[src/rtl/sar_pkg.sv]
// sar_pkg: shared FSM state type, default resolution and bit-index width helper for sar_logic.
package sar_pkg;
  typedef enum logic [1:0] {IDLE, SAMPLE, CONVERT, DONE} state_t;
  localparam int SAR_WIDTH_DEF = 8;
  function automatic int idx_w(input int w);
    return $clog2(w);
  endfunction
endpackage

[src/rtl/sar_logic.sv]
// sar_logic: MSB-first successive-approximation register driving the DAC and latching the result.
// Define SAR_RESTART_EN to let conv_start abort and restart a conversion in progress.
module sar_logic
  import sar_pkg::*;
#(
  parameter int WIDTH = SAR_WIDTH_DEF
) (
  input  logic             clk,
  input  logic             reset_n,
  input  logic             conv_start,
  input  logic             comp_in,
  output logic [WIDTH-1:0] dac_code,
  output logic [WIDTH-1:0] result,
  output logic             busy,
  output logic             done
);
  localparam int IW = idx_w(WIDTH);
  localparam logic [IW-1:0] TOP = IW'(WIDTH - 1);
  state_t state;
  logic [IW-1:0] bit_idx;
  logic [WIDTH-1:0] code_nxt;
  logic restart;
`ifdef SAR_RESTART_EN
  assign restart = conv_start && (state == SAMPLE || state == CONVERT);
`else
  assign restart = 1'b0;
`endif
  // Resolve the current bit and raise the next trial bit in one step.
  always_comb begin
    code_nxt = dac_code;
    if (!comp_in) code_nxt[bit_idx] = 1'b0;
    if (bit_idx != '0) code_nxt[bit_idx - 1'b1] = 1'b1;
  end
  always_ff @(posedge clk or negedge reset_n) begin
    if (!reset_n) begin
      state    <= IDLE;
      dac_code <= '0;
      result   <= '0;
      bit_idx  <= '0;
      busy     <= 1'b0;
      done     <= 1'b0;
    end else if (restart) begin
      state    <= SAMPLE;
      dac_code <= '0;
    end else begin
      case (state)
        IDLE: if (conv_start) begin
          state    <= SAMPLE;
          dac_code <= '0;
          busy     <= 1'b1;
        end
        SAMPLE: begin
          state    <= CONVERT;
          dac_code <= {1'b1, {(WIDTH-1){1'b0}}};
          bit_idx  <= TOP;
        end
        CONVERT: begin
          dac_code <= code_nxt;
          if (bit_idx == '0) begin
            state  <= DONE;
            result <= code_nxt;
            busy   <= 1'b0;
            done   <= 1'b1;
          end else begin
            bit_idx <= bit_idx - 1'b1;
          end
        end
        default: begin
          done  <= 1'b0;
          state <= conv_start ? SAMPLE : IDLE;
          if (conv_start) begin
            dac_code <= '0;
            busy     <= 1'b1;
          end
        end
      endcase
    end
  end
endmodule
[config.mk]
export PLATFORM = ihp-sg13g2
export DESIGN_NAME = sar_logic
export DESIGN_NICKNAME = d
export VERILOG_FILES = /design/src/rtl/sar_pkg.sv /design/src/rtl/sar_logic.sv
export SDC_FILE = /design/constraint.sdc
export NUM_CORES = 1
export LEC_CHECK = 0
export ABC_AREA = 1
export BUFFER_PORTS_ARGS = -buffer_cell sg13g2_buf_4
export CAP_MARGIN = 10
export CORE_MARGIN = 22
export CORE_UTILIZATION = 45
export CTS_CLUSTER_DIAMETER = 80
export CTS_CLUSTER_SIZE = 7
export DETAILED_ROUTE_END_ITERATION = 12
export PLACE_DENSITY = 0.71
export SYNTH_ARGS = -nofsm -noshare
export SYNTH_HDL_FRONTEND = slang
export SYNTH_SLANG_ARGS = --single-unit
export TNS_END_PERCENT = 5
[constraint.sdc]
create_clock -name clk -period 0.8 [get_ports clk]
set_input_delay 0.08 -clock clk [delete_from_list [all_inputs] [get_ports clk]]
set_output_delay 0.08 -clock clk [all_outputs]
set_load 0.02 [all_outputs]
## After elaboration in Yosys (flattened, before gate mapping)

Cells that the tools add are included.

| word-level totals | value |
|---|---|
| bits in registers | 23 |
| bits of input ports | 4 |
| output and inout bits | 18 |
| word-level logic and storage cells | 54 |

| cells by class | value |
|---|---|
| add/subtract/negate cells | 1 |
| magnitude comparators | 4 |
| equality and inequality tests | 5 |
| multiplexer cells | 19 |
| bitwise gates (word level) | 5 |
| reduce and logical (&&, ||, !) cells | 14 |

Operators with widths:

| operator | number |
|---|---|
| 8-bit two-way mux | 3 |
| 8-bit one-hot mux with 2 select lines | 1 |
| 8-bit AND | 1 |
| 3-bit by 4-bit less-than comparator with 1-bit output, second input constant | 2 |
| 8-bit NOT | 1 |
| 8-bit bitwise OR | 1 |
| 2-bit AND reduction | 4 |
| 1-bit demux with 3-bit select | 2 |
| 3-bit by 1-bit >= comparator with 1-bit output, second input constant | 2 |
| 1-bit two-way mux | 6 |
| 2-bit != test, second input constant | 3 |
| 2-bit one-hot mux with 3 select lines | 1 |
| 3-bit one-hot mux with 2 select lines | 1 |
| 3-bit nonzero test | 2 |
| 2-bit two-way mux | 2 |
| 1-bit one-hot mux with 2 select lines | 2 |
| 2-bit nonzero test | 2 |
| 3-bit logical NOT | 1 |
| 3-bit two-way mux | 1 |
| 3-bit AND reduction | 1 |
| 3-bit by 1-bit subtractor with 3-bit output, second input constant | 1 |
| 2-bit by 1-bit == test with 1-bit output, second input constant | 1 |
| 2-bit == test, second input constant | 1 |
| 1-bit logical AND | 2 |
| 3 further kinds | 4 |

## Depth between registers and ports, before layout

Gate-level depths: netlist of the first run.

| depth | value |
|---|---|
| depth in word-level cells | 10 |
| depth in mapped cells | 7 |
| mapped depth without buffers | 7 |

## Least setup slack after synthesis of the first run

Ideal clock, no wire load.

| timing | value |
|---|---|
| path kind | reg-to-reg |
| from | register bit_idx[1] |
| to | register result[7] |
| setup time | 0.119 ns |
| arrival | 0.705 ns |
| data required time | 0.681 ns |
| setup slack | -0.024 ns |
| stages on the path, launching flop included | 5 |
| buffers on the path | 1 |
| clock period less this slack | 0.824 ns |
| path through | dfrbpq_1 nor2_2 nand3_1 buf_4 mux2_1 |

| on the way | value |
|---|---|
| cells in the longest elaborated chain, start to end | 9 |
| elaborated cells between the ends (all ways) | 19 |
| those cells by class | add/sub: 1; order compare: 4; mux: 6; bitwise: 3; reduce/logical: 5 |

Ends and longest elaborated chain:

| item | RTL line | source |
|---|---|---|
| start: declaration | sar_logic.sv:20 | `logic [IW-1:0] bit_idx;` |
| start signal: assignment | sar_logic.sv:65 | `bit_idx <= bit_idx - 1'b1;` |
| parallel branches: the longest is 9 deep, another holds 3-bit by 4-bit less-than comparator with 1-bit output | n/a |  |
| end signal: assignment | sar_logic.sv:61 | `result <= code_nxt;` |
| end: declaration | sar_logic.sv:13 | `output logic [WIDTH-1:0] result,` |

Parallel ways; which one is timed is not known.
A chain may end at the register's enable or synchronous reset.

## Worst setup path after layout of the first run

| timing | value |
|---|---|
| from | register bit_idx[2] |
| to | register bit_idx[1] |

| on the way | value |
|---|---|
| cells in the longest elaborated chain, start to end | 3 |

Ends and longest elaborated chain:

| item | RTL line | source |
|---|---|---|
| 3-bit logical NOT | sar_logic.sv:59 | `if (bit_idx == '0) begin` |
| 2-bit != test (no line) | n/a |  |
| 2-bit AND reduction (no line) | n/a |  |

Every way passes these cells.

==> impl_results.md, run 1 <==
* Run status: finished with violations
* Violated checks: negative setup slack
* Layout Cells excl Fill at 186
* Leading cell types by total area after synthesis: sg13g2_dfrbpq_1 (56%), sg13g2_nand2_1 (24%), sg13g2_nand3_1 (5.0%)
* Critical path launch point type: flip-flop
* Clock Tree Root: sg13g2_buf_2
* Syn Inst Count at 135
* Depth of the most critical reg-to-reg path at 6
* Number of buffers created by CTS at 5
* DR vias/cell at 5.548
* Latest clock arrival within the worst-skew pair at 0.20 ns
* I/O pins at 22
* Global routing usage summed across all routing layers at 4.811%
* Clock tree from TritonCTS: built
* Pins over their fanout limit at 0
* Number of cells in the design after placement at 174
* Category of the worst setup path capture point: flip-flop
* Post-synthesis average cell area at 14.85 sq um
* Vias in the first global route at 1033
* Data required time at the worst endpoint at 0.86 ns
* Standby leakage power at 112.6 nW
* Fraction of layout cells with a size suffix above 1 at between 20% and 30%
* Std-Cell Rows at 17
* Unrepaired setup endpoints after global routing: yes
* Post-Synthesis Net Count at around 140
* Number of nets in the finished design at 190
* Clock buffer depth at 2
* Vias at between 1k and 1.5k
* Power Density at 1855 nW/um^2
* Antenna violations before repair at 0
* Library cells used by synthesis at 19
* Most area-hungry cell type in the Yosys netlist: sg13g2_dfrbpq_1
* Final Util at between 60 and 70%
* Area growth syn-to-layout at 32.04%
* Slew Limit Fails at 0
* Final ANT Viol Nets at 0
* Setup slack of the worst register-to-register path at -0.02 ns
* Buffers on Ports at 21
* Well Taps at 0
* Weighted congestion at the end of routability-driven global placement at 0.5133
* # Max-Cap Violations at 0
* Metal4 wire length at 140 um
* Startpoint of the worst register-to-register path: bit_idx[2]$_DFFE_PN0P_
* Filler Cells Inserted at 249
* Max IR drop VDD at 35.24 mV
* Metal2 WL at roughly 2.1 mm
* DR pass1 iterations at 4
* Fraction of synthesized cell area taken by the top area cell type at 56.20%
* Mapped Area at 2005 sq um
* Sum Neg Setup Slack at -0.04728 ns
* Sink count of the clock tree at 23
* Headroom to the max-slew limit at 93.91%
* CP max FO at 6
* Register bit count reported by yosys at 23
* Number of DRC violations after detailed routing at 0
* DRT iter0 DRCs at around 100
* Mean routed wirelength per cell at approximately 21 um
* Die boundary width at between 100 and 150 um
* Area of the multi-input gates at 811.0 sq um
* Post-Route Skew at 0.008646 ns
* Worst Slack Setup Final at -0.01989 ns
* Pin count of the biggest net entering global routing at 9
* Detail Route Metal3 WL at between 1.5 and 2 mm
* Die ar. at 12270 sq um
* Critical path arrival at 0.88 ns
* Floorplan core area at between 4000 and 5000 sq um
* Final hold violations at 0
* Vertical extent of the die at 110.8 um
* Count of hold-fix buffers inserted at cts at 0
* Wire length reported by the detailed router at between 3 and 4 mm
* Crit path kind: flip-flop to flip-flop
* Sequential fraction of the synthesis area at 56.20%
* Reg area at 1132 sq um
* Crit path time final at just over 0.8 ns
* Number of diodes added for antenna fixing at 0
* Overall power after layout at 4.911 mW
* Final setup vio count at 5
* First-pass GRT wire length at 6.436 mm
* Overflow left after global routing at 0
* Capturing point of the worst reg2reg path: bit_idx[1]$_DFFE_PN0P_
* Slew of the pin with the lowest slew margin at 0.1528 ns
* Highest Signal Layer: Metal4
* Final period utilization at 102.5%
* Register clock-pin slew on the reported worst setup and hold paths at about 0.07 ns
* Count of yosys warnings during synthesis at 1
* Tightest Hold Check Type: primary input to async pin
* Starting utilization of the core area at 47.10%
* H-tree levels at 2
* Dpl hpwl at 3.111 mm
* Maximum clock frequency at 1.220 GHz
## placed cells by master, fill, tap and decap left out
cell type        synthesis  routed
sg13g2_nand3_1          11      11
sg13g2_inv_1            10      10
sg13g2_nand2b_1          1       1
sg13g2_nand3b_1          1       1
sg13g2_dfrbpq_2          0       3
sg13g2_nand2_2           0       6
sg13g2_buf_1             1      19
sg13g2_inv_2             2       2
sg13g2_nand2_1          65      59
sg13g2_buf_2             1       8
sg13g2_buf_8             0       4
sg13g2_buf_4             1      22
sg13g2_nor3_1            1       1
sg13g2_o21ai_1           5       5
sg13g2_nor2_1            6       3
sg13g2_nand4_1           1       1
sg13g2_nor2_2            2       5
sg13g2_dfrbpq_1         23      20
sg13g2_nor3_2            1       1
sg13g2_a22oi_1           1       1
sg13g2_mux2_1            1       1
sg13g2_a21oi_1           1       1
sg13g2_inv_4             0       1
## metal layers
| metal | up-vias | GRT usage, % |
|---|---|---|
| Metal5 | - | 0 |
| Metal4 | 0 | 0 |
| Metal3 | 34 | 7.432 |
| Metal2 | 455 | 12.46 |
| Metal1 | 543 | - |
## worst max-delay path by stage
stage	from	endpoint	slack [ns]	cells after the start
after floorplan	state[1]$_DFFE_PN0P_	result[7]$_DFFE_PN0P_	-0.001	5
after global placement	bit_idx[1]$_DFFE_PN0P_	result[6]$_DFFE_PN0P_	-0.02	7
after detailed placement	state[0]$_DFFE_PN0P_	bit_idx[1]$_DFFE_PN0P_	-0.09	6
after CTS	bit_idx[0]$_DFFE_PN0P_	result[1]$_DFFE_PN0P_	-0.02	6
after global routing	bit_idx[1]$_DFFE_PN0P_	dac_code[0]$_DFFE_PN0P_	-0.11	7
final	bit_idx[2]$_DFFE_PN0P_	bit_idx[1]$_DFFE_PN0P_	-0.02	6
## synthesized netlist by cell type, drive strengths merged
cell type / number
a21oi: 1
a22oi: 1
buf: 3
dfrbpq: 23
inv: 12
mux2: 1
nand2: 65
nand2b: 1
nand3: 11
nand3b: 1
nand4: 1
nor2: 8
nor3: 2
o21ai: 5
## sequential cells by signal, indices dropped and copies added, names as in the netlist
name / cells
result: 8
done: 1
bit_idx: 3
dac_code: 8
state: 2
busy: 1
## power by group
group	total (mW)	internal, mW	switching [mW]
clock network	0.380	0.143	0.237
registers	2.50	2.26	0.247
logic	2.03	0.951	1.08
total	4.91	3.35	1.56
## cells by family (layout without fill, tap and decap cells)
family | count (synthesis) | in the layout | share of synthesized area (%)
buffers and inverters | 15 | 66 | 4.977
and+or+nand+nor | 89 | 89 | 34.66
DFF | 23 | 23 | 56.20
AOI/OAI and AO/OA | 7 | 7 | 3.256
muxes | 1 | 1 | 0.9050
## through the flow
step | hold WS [ns] | setup WS (ns) | cell area, sq um
2_1_floorplan | 0.1770 | -0.001398 | 2009
3_3_place_gp | 0.2798 | -0.02401 | 2484
3_5_place_dp | 0.2852 | -0.08631 | 2484
4_1_cts | 0.06605 | -0.02103 | 2580
5_1_grt | 0.05220 | -0.1136 | 2647
6_report | 0.07194 | -0.01989 | 2647
## critical path, cell delays in order, from the launching register on
cell and delay, ns:
sg13g2_dfrbpq_1 0.21, sg13g2_inv_1 0.07, sg13g2_buf_8 0.09, sg13g2_nand2_1 0.07, sg13g2_nand2_2 0.05, sg13g2_nand2_2 0.07
sg13g2_o21ai_1 0.12
## area by class of cell
class | count | area share (%)
flip-flops and latches | 23 | 42.77
clock inverters | 1 | 0.2056
inverters | 12 | 2.810
repair buffers | 47 | 21.59
clock buffers | 6 | 1.988
multi-input cells | 97 | 30.64
## what timing repair did
item	4_1_cts	5_1_grt
resized for setup	7	8
setup buffers	2	3
gates cloned	0	0
setup endpoints to repair	16	20
pin swaps	1	2
Power figures use the tool's default switching activity.
==> inputs of run 2 (changes only) <==
--- a/config.mk
+++ b/config.mk
@@ -13,7 +13,7 @@
 export CTS_CLUSTER_DIAMETER = 80
 export CTS_CLUSTER_SIZE = 7
 export DETAILED_ROUTE_END_ITERATION = 12
-export PLACE_DENSITY = 0.71
+export PLACE_DENSITY = 0.68
 export SYNTH_ARGS = -nofsm -noshare
 export SYNTH_HDL_FRONTEND = slang
 export SYNTH_SLANG_ARGS = --single-unit
==> constraint.sdc (replaced) <==
create_clock -name clk -period 0.86 [get_ports clk]
set_input_delay 0.086 -clock clk [delete_from_list [all_inputs] [get_ports clk]]
set_output_delay 0.086 -clock clk [all_outputs]
set_load 0.02 [all_outputs]
==> impl_results.md, run 2 (synthesis results as in run 1) <==
* Regs by FF count: dac_code x8, result x8, bit_idx x3
* I/O pins at 22 (unchanged)
* Pins over their fanout limit at 0 (unchanged)
* Post-Route Skew at 0.01085 ns (+0.002203 ns)
* Vias at 985 (-4.6%)
* Clk pwr share at 7.8% (about the same)
* Ordered list of cells on the worst path: inv_4 > nor2_2 > nand3_1 > buf_4 > buf_8 > nand2_1 > nand2_1
* Antenna violations before repair at 0 (unchanged)
* Power Density at 1711 nW/um^2 (-7.8%)
* Final setup vio count at 0 (-5)
* Part of the power in combinational logic at 40.3% (-1.0 points)
* Startpoint of the worst register-to-register path: state[1]$_DFFE_PN0P_
* Post-route standard cell area excluding fillers at 2624 sq um (-0.89%)
* Area growth syn-to-layout at 30.86%
* Number of diodes added for antenna fixing at 0 (unchanged)
* Die ar. at 12270 sq um (unchanged)
* Critical path launch point type: flip-flop
* Cell type of the slowest stage on the worst timing path: sg13g2_dfrbpq_2
* Hold path endpoint: busy$_DFFE_PN0P_
* Wire length reported by the detailed router at 3.878 mm (-3.0%)
* Well Taps at 0 (unchanged)
* Hold path cells at 3
* Clock tree from TritonCTS: built
* Pin count of the biggest net entering global routing at 9 (unchanged)
* Tightest Hold Check Type: primary input to flip-flop
* Weighted congestion at the end of routability-driven global placement at 0.4908 (-4.4%)
* Sum of buffers and inverters on the critical path at 3 (+1)
* Net switching power at 1.426 mW (-8.6%)
* Number of nets in the finished design at 188 (-1.1%)
* Cell repeated most along the worst path: sg13g2_nand2_1
* Mean routed wirelength per cell at 21.19 um (-1.4%)
* Worst Min Path Start: conv_start
* Standby leakage power at 116.6 nW (+3.5%)
* Fraction of layout cells with a size suffix above 1 at 27.87% (-0.088 points)
* Register clock-pin slew on the reported worst setup and hold paths at 0.07 ns (about the same)
* Final period utilization at 99.95% (-2.5 points)
* Sink count of the clock tree at 23 (unchanged)
* Number of buffers created by CTS at 5 (unchanged)
* Max IR drop VDD at 12.53 mV (-64%)
* Die boundary width at 110.8 um (unchanged)
* Overflow left after global routing at 0 (unchanged)
* DR pass1 iterations at 4 (unchanged)
* Vertical extent of the die at 110.8 um (unchanged)
* Worst Hold Margin at 0.07969 ns (+0.007756 ns)
* Vias in the first global route at 996 (-3.6%)
* Maximum clock frequency at 1.163 GHz (-4.6%)
* Clock buffer depth at 2 (unchanged)
* Depth of the most critical reg-to-reg path at 7 (+1)
* Run status: completed
* Crit path kind: flip-flop to flip-flop
* Part of the total power dissipated in sequential elements at 51.9% (+0.9 points)
* Data required time at the worst endpoint at 0.95 ns (+0.09 ns)
* H-tree levels at 2 (unchanged)
* Clock Tree Root: sg13g2_buf_2
* Crit path time final at 0.8596 ns (+0.03968 ns)
* Most common cell after layout, fill and taps aside: sg13g2_nand2_1
* Std-Cell Rows at 17 (unchanged)
* DRT iter0 DRCs at 71 (-32%)
* Latest clock arrival within the worst-skew pair at 0.20 ns (about the same)
* Final Util at 61.64% (-0.55 points)
* Critical path arrival at 0.95 ns (+0.07 ns)
* Headroom to the max-slew limit at 94.17% (+0.26 points)
* Number of DRC violations after detailed routing at 0 (unchanged)
* CP max FO at 7 (+1)
* Delay-heaviest family, CP: simple AND/OR/NAND/NOR gates
* First-pass GRT wire length at 6.278 mm (-2.5%)
* # Max-Cap Violations at 0 (unchanged)
* Commonest non-fill, non-tap cells in the layout: sg13g2_nand2_1 (61), sg13g2_buf_4 (23), sg13g2_dfrbpq_1 (19)
* Slowest Stage Delay on Critical Path at 0.21 ns (about the same)
* Category of the worst setup path capture point: flip-flop
* Global routing usage summed across all routing layers at 4.701% (-0.11 points)
* Capturing point of the worst reg2reg path: result[1]$_DFFE_PN0P_
* Slew of the pin with the lowest slew margin at 0.1462 ns (-0.006582 ns)
* DR vias/cell at 5.383 (-3.0%)
* Dpl hpwl at 3.006 mm (-3.4%)
* Final hold violations at 0 (unchanged)
* Buffers on Ports at 21 (unchanged)
* Design internal power at 3.062 mW (-8.6%)
* Slew Limit Fails at 0 (unchanged)
* Floorplan core area at 4257 sq um (unchanged)
* Setup slack of the worst register-to-register path at 0.0004 ns (+0.02 ns)
* Switching Share at 31.78% (about the same)
* Final ANT Viol Nets at 0 (unchanged)
* Placed standard-cell area at 2460 sq um (-0.95%)
* Unrepaired setup endpoints after global routing: yes
* Starting utilization of the core area at 47.10% (unchanged)
==> run 2: cell types whose count changed in the layout (fill, tap and decap cells not counted), sizes merged <==
cell	change
buf	-3
==> run 2: through the flow <==
step           setup TNS [ns]  setup slack (ns)  instances  total power [mW]
2_1_floorplan               0           0.03581        135             3.168
3_3_place_gp                0          0.005200        172             4.001
3_5_place_dp          -0.2317          -0.04593        172             4.038
4_1_cts                     0           0.01280        179             4.425
5_1_grt               -0.6903          -0.06052        183             4.760
6_report                    0         0.0004341        183             4.488
==> run 2: worst min-delay path, delay by kind of cell <==
family	cells	cell delay, ns
buffers and inverters	1	0.06
AO/OA/AOI/OAI	1	0.04
AND/OR/NAND/NOR	1	0.05
==> run 2: how the worst max path moves through the flow <==
stage / startpoint / endpoint / slack [ns] / depth (start not counted)
global placement: state[1]$_DFFE_PN0P_ / bit_idx[1]$_DFFE_PN0P_ / 0.005 / 7
floorplan: bit_idx[1]$_DFFE_PN0P_ / result[7]$_DFFE_PN0P_ / 0.04 / 4
detailed placement: bit_idx[0]$_DFFE_PN0P_ / result[3]$_DFFE_PN0P_ / -0.05 / 6
finish: state[1]$_DFFE_PN0P_ / result[1]$_DFFE_PN0P_ / 0.0004 / 7
CTS: state[1]$_DFFE_PN0P_ / result[4]$_DFFE_PN0P_ / 0.01 / 7
global route: state[1]$_DFFE_PN0P_ / result[5]$_DFFE_PN0P_ / -0.06 / 6
==> run 2: cell type report <==
cell class | count | area [sq um]
multi-input combinational | 97 | 805.6
sequential | 23 | 1134
timing repair buffer | 45 | 547.9
fill | 239 | 1633
clock buffer | 5 | 45.36
clock inverter | 1 | 5.443
inverter | 12 | 85.28
==> run 2: per-layer routing <==
metal   wire length (um)  GRT usage, %  part of all wire [%]  vias to the layer above
Metal5                 0             0                     0                        -
Metal4                80             0                   2.1                        0
Metal3              1717         7.168                    44                       13
Metal2              2079         12.30                    54                      436
Metal1                 -             -                     -                      536
==> run 2: power groups by stage <==
stage                     sequential, mW  clock [mW]  combinational (mW)
after global routing                2.37       0.391                1.99
after floorplan                     2.48           0               0.686
after CTS                           2.32       0.354                1.75
after detailed placement            2.33           0                1.71
final                               2.33       0.350                1.81
after global placement              2.32           0                1.68
==> run 2: what timing repair did <==
action	in CTS	in global routing
endpoints found under the setup margin	13	17
pin swaps	1	7
resized for setup	8	11
setup buffers	1	4
hold buffers	0	0
==> inputs of run 3 (changes only) <==
==> constraint.sdc (replaced) <==
create_clock -name clk -period 0.8 [get_ports clk]
set_input_delay 0.08 -clock clk [delete_from_list [all_inputs] [get_ports clk]]
set_output_delay 0.08 -clock clk [all_outputs]
set_load 0.02 [all_outputs]
==> impl_results.md, run 3 (synthesis results as in run 1) <==
* Final setup vio count at 13 (+13)
* Number of DRC violations after detailed routing at 0 (unchanged)
* Power Density at 1850 nW/um^2 (+8.1%)
* Number of buffers created by CTS at 5 (unchanged)
* Vertical extent of the die at 110.8 um (unchanged)
* Antenna violations before repair at 0 (unchanged)
* Clock buffer depth at 2 (unchanged)
* Data required time at the worst endpoint at 0.88 ns (-0.07 ns)
* Slew of the pin with the lowest slew margin at 0.1600 ns (+0.01377 ns)
* Design internal power at 3.360 mW (+9.7%)
* Tightest Hold Check Type: primary input to flip-flop
* Die ar. at 12270 sq um (unchanged)
* Detail Route Metal3 WL at 1.720 mm (+0.17%)
* Vias in the first global route at 1016 (+2.0%)
* Weighted congestion at the end of routability-driven global placement at 0.4904 (about the same)
* Post-Route Skew at 0.01565 ns (+0.004806 ns)
* Critical path launch point type: flip-flop
* Sum of buffers and inverters on the critical path at 2 (-1)
* Wire length reported by the detailed router at 3.997 mm (+3.1%)
* Worst slack at placement at -0.06968 ns (-0.02375 ns)
* Clock tree from TritonCTS: built
* Dpl hpwl at 2.966 mm (-1.3%)
* Metal4 wire length at 68 um (-15%)
* Commonest non-fill, non-tap cells in the layout: sg13g2_nand2_1 (51), sg13g2_buf_4 (22), sg13g2_dfrbpq_1 (20)
* Final ANT Viol Nets at 0 (unchanged)
* Pin count of the biggest net entering global routing at 9 (unchanged)
* Standby leakage power at 110.9 nW (-4.9%)
* Delay-heaviest family, CP: simple AND/OR/NAND/NOR gates
* Metal2 WL at 2.208 mm (+6.2%)
* Global routing usage summed across all routing layers at 4.785% (+0.085 points)
* Well Taps at 0 (unchanged)
* Buffers on Ports at 21 (unchanged)
* Category of the worst setup path capture point: flip-flop
* Final hold violations at 0 (unchanged)
* Overflow left after global routing at 0 (unchanged)
* Die boundary width at 110.8 um (unchanged)
* I/O pins at 22 (unchanged)
* Sink count of the clock tree at 23 (unchanged)
* Vias at 1002 (+1.7%)
* Clk pwr share at 8.2% (+0.4 points)
* Ordered list of cells on the worst path: buf_1 > nor2_2 > buf_1 > nand2_1 > nand2_1 > nand2_1 > nand2_1
* Slew Limit Fails at 0 (unchanged)
* Slowest Stage Delay on Critical Path at 0.23 ns (+0.02 ns)
* Number of nets in the finished design at 189 (+0.53%)
* Regs by FF count: dac_code x8, result x8, bit_idx x3
* Switching Share at 32.36% (+0.57 points)
* Overall power after layout at 4.967 mW (+11%)
* Maximum clock frequency at 1.175 GHz (+1.0%)
* DR pass1 iterations at 4 (unchanged)
* Clock Tree Root: sg13g2_buf_2
* DRT iter0 DRCs at 79 (+11%)
* Count of hold-fix buffers inserted at cts at 0 (unchanged)
* Run status: finished with violations
* Violated checks: negative setup slack
* Number of diodes added for antenna fixing at 0 (unchanged)
* Cell repeated most along the worst path: sg13g2_nand2_1
* Most common cell after layout, fill and taps aside: sg13g2_nand2_1
* Unrepaired setup endpoints after global routing: yes
* Final period utilization at 106.4% (+6.4 points)
* Max IR drop VDD at 22.04 mV (+76%)
* CP max FO at 6 (-1)
* Depth of the most critical reg-to-reg path at 7 (unchanged)
* Latest clock arrival within the worst-skew pair at 0.21 ns (about the same)
* First-pass GRT wire length at 6.264 mm (-0.22%)
* # Max-Cap Violations at 0 (unchanged)
* Critical path arrival at 0.94 ns (about the same)
* Starting utilization of the core area at 47.10% (unchanged)
* Register clock-pin slew on the reported worst setup and hold paths at 0.08 ns (about the same)
* Area growth syn-to-layout at 33.94%
* Crit path kind: flip-flop to flip-flop
* Worst Slack Setup Final at -0.05104 ns (-0.05147 ns)
* Hold path cells at 3 (unchanged)
* Cell type of the slowest stage on the worst timing path: sg13g2_dfrbpq_2
* H-tree levels at 2 (unchanged)
* Mean routed wirelength per cell at 21.49 um (+1.4%)
* Std-Cell Rows at 17 (unchanged)
* Critical Path Stages at 7 (unchanged)
* Crit path time final at 0.8510 ns (-0.008529 ns)
* Net switching power at 1.607 mW (+13%)
* Fraction of layout cells with a size suffix above 1 at 34.95% (+7.1 points)
* Part of the power in combinational logic at 41.1% (+0.8 points)
* Part of the total power dissipated in sequential elements at 50.7% (-1.2 points)
* Floorplan core area at 4257 sq um (unchanged)
* Headroom to the max-slew limit at 93.62% (-0.55 points)
* Pins over their fanout limit at 0 (unchanged)
* DR vias/cell at 5.387 (about the same)
run 3: cell count changes in the layout (fill, tap and decap cells not counted), sizes merged:
cell | previous run | this run
buf | 50 | 53
run 3: cell type report:
cell class                      instances  area, sq um
Timing Repair Buffer                   46        553.4
Inverter                               12        81.65
Clock buffer                            7        59.88
Fill cell                             249         1571
Clock inverter                          1        5.443
Multi-Input combinational cell         97        852.8
Sequential cell                        23         1132
run 3: repair_timing:
item	4_1_cts	5_1_grt
gates resized for setup	19	12
pin swaps	9	5
setup endpoints to repair	20	20
setup buffers	6	0
run 3: final timing paths:
path	to	slack, ns	from
min reg2reg	result[4]$_DFFE_PN0P_	0.30	result[4]$_DFFE_PN0P_
min	state[0]$_DFFE_PN0P_	0.06	conv_start
max	result[1]$_DFFE_PN0P_	-0.05	bit_idx[0]$_DFFE_PN0P_
max in group asynchronous	dac_code[5]$_DFFE_PN0P_	0.52	reset_n
max reg2reg	result[1]$_DFFE_PN0P_	-0.05	bit_idx[0]$_DFFE_PN0P_
min in group asynchronous	result[2]$_DFFE_PN0P_	0.08	reset_n
run 3: power by group through the flow:
stage               registers (mW)  logic (mW)  clock network (mW)
floorplan                     2.68       0.739                   0
global placement              2.51        1.74                   0
detailed placement            2.53        1.75                   0
CTS                           2.50        1.94               0.414
global route                  2.56        2.25               0.457
finish                        2.52        2.04               0.409
run 3: worst reg2reg max path, stage delays in order, from the launching register on:
cell and delay (ns):
sg13g2_dfrbpq_2 0.23, sg13g2_buf_1 0.11, sg13g2_nor2_2 0.09, sg13g2_buf_1 0.09, sg13g2_nand2_1 0.05, sg13g2_nand2_1 0.07
sg13g2_nand2_1 0.06, sg13g2_nand2_1 0.04
run 3: per-layer routing:
layer | vias to the layer above | share of wire, % | GRT usage, %
Metal1 | 543 | - | -
Metal2 | 444 | 55 | 12.38
Metal3 | 15 | 43 | 7.403
Metal5 | - | 0 | 0
Metal4 | 0 | 1.7 | 0
run 3: metrics by stage:
step	util [%]	hold slack (ns)	instances	TNS, ns	area, sq um
after global routing	63.09	0.04672	186	-1.500	2685
after detailed placement	57.16	0.2857	172	-0.6645	2433
after floorplan	-	0.1770	135	-0.001398	2009
after CTS	61.89	0.05686	186	-0.2574	2635
after global placement	57.16	0.2813	172	-0.4063	2433
final	63.09	0.05839	186	-0.3998	2685
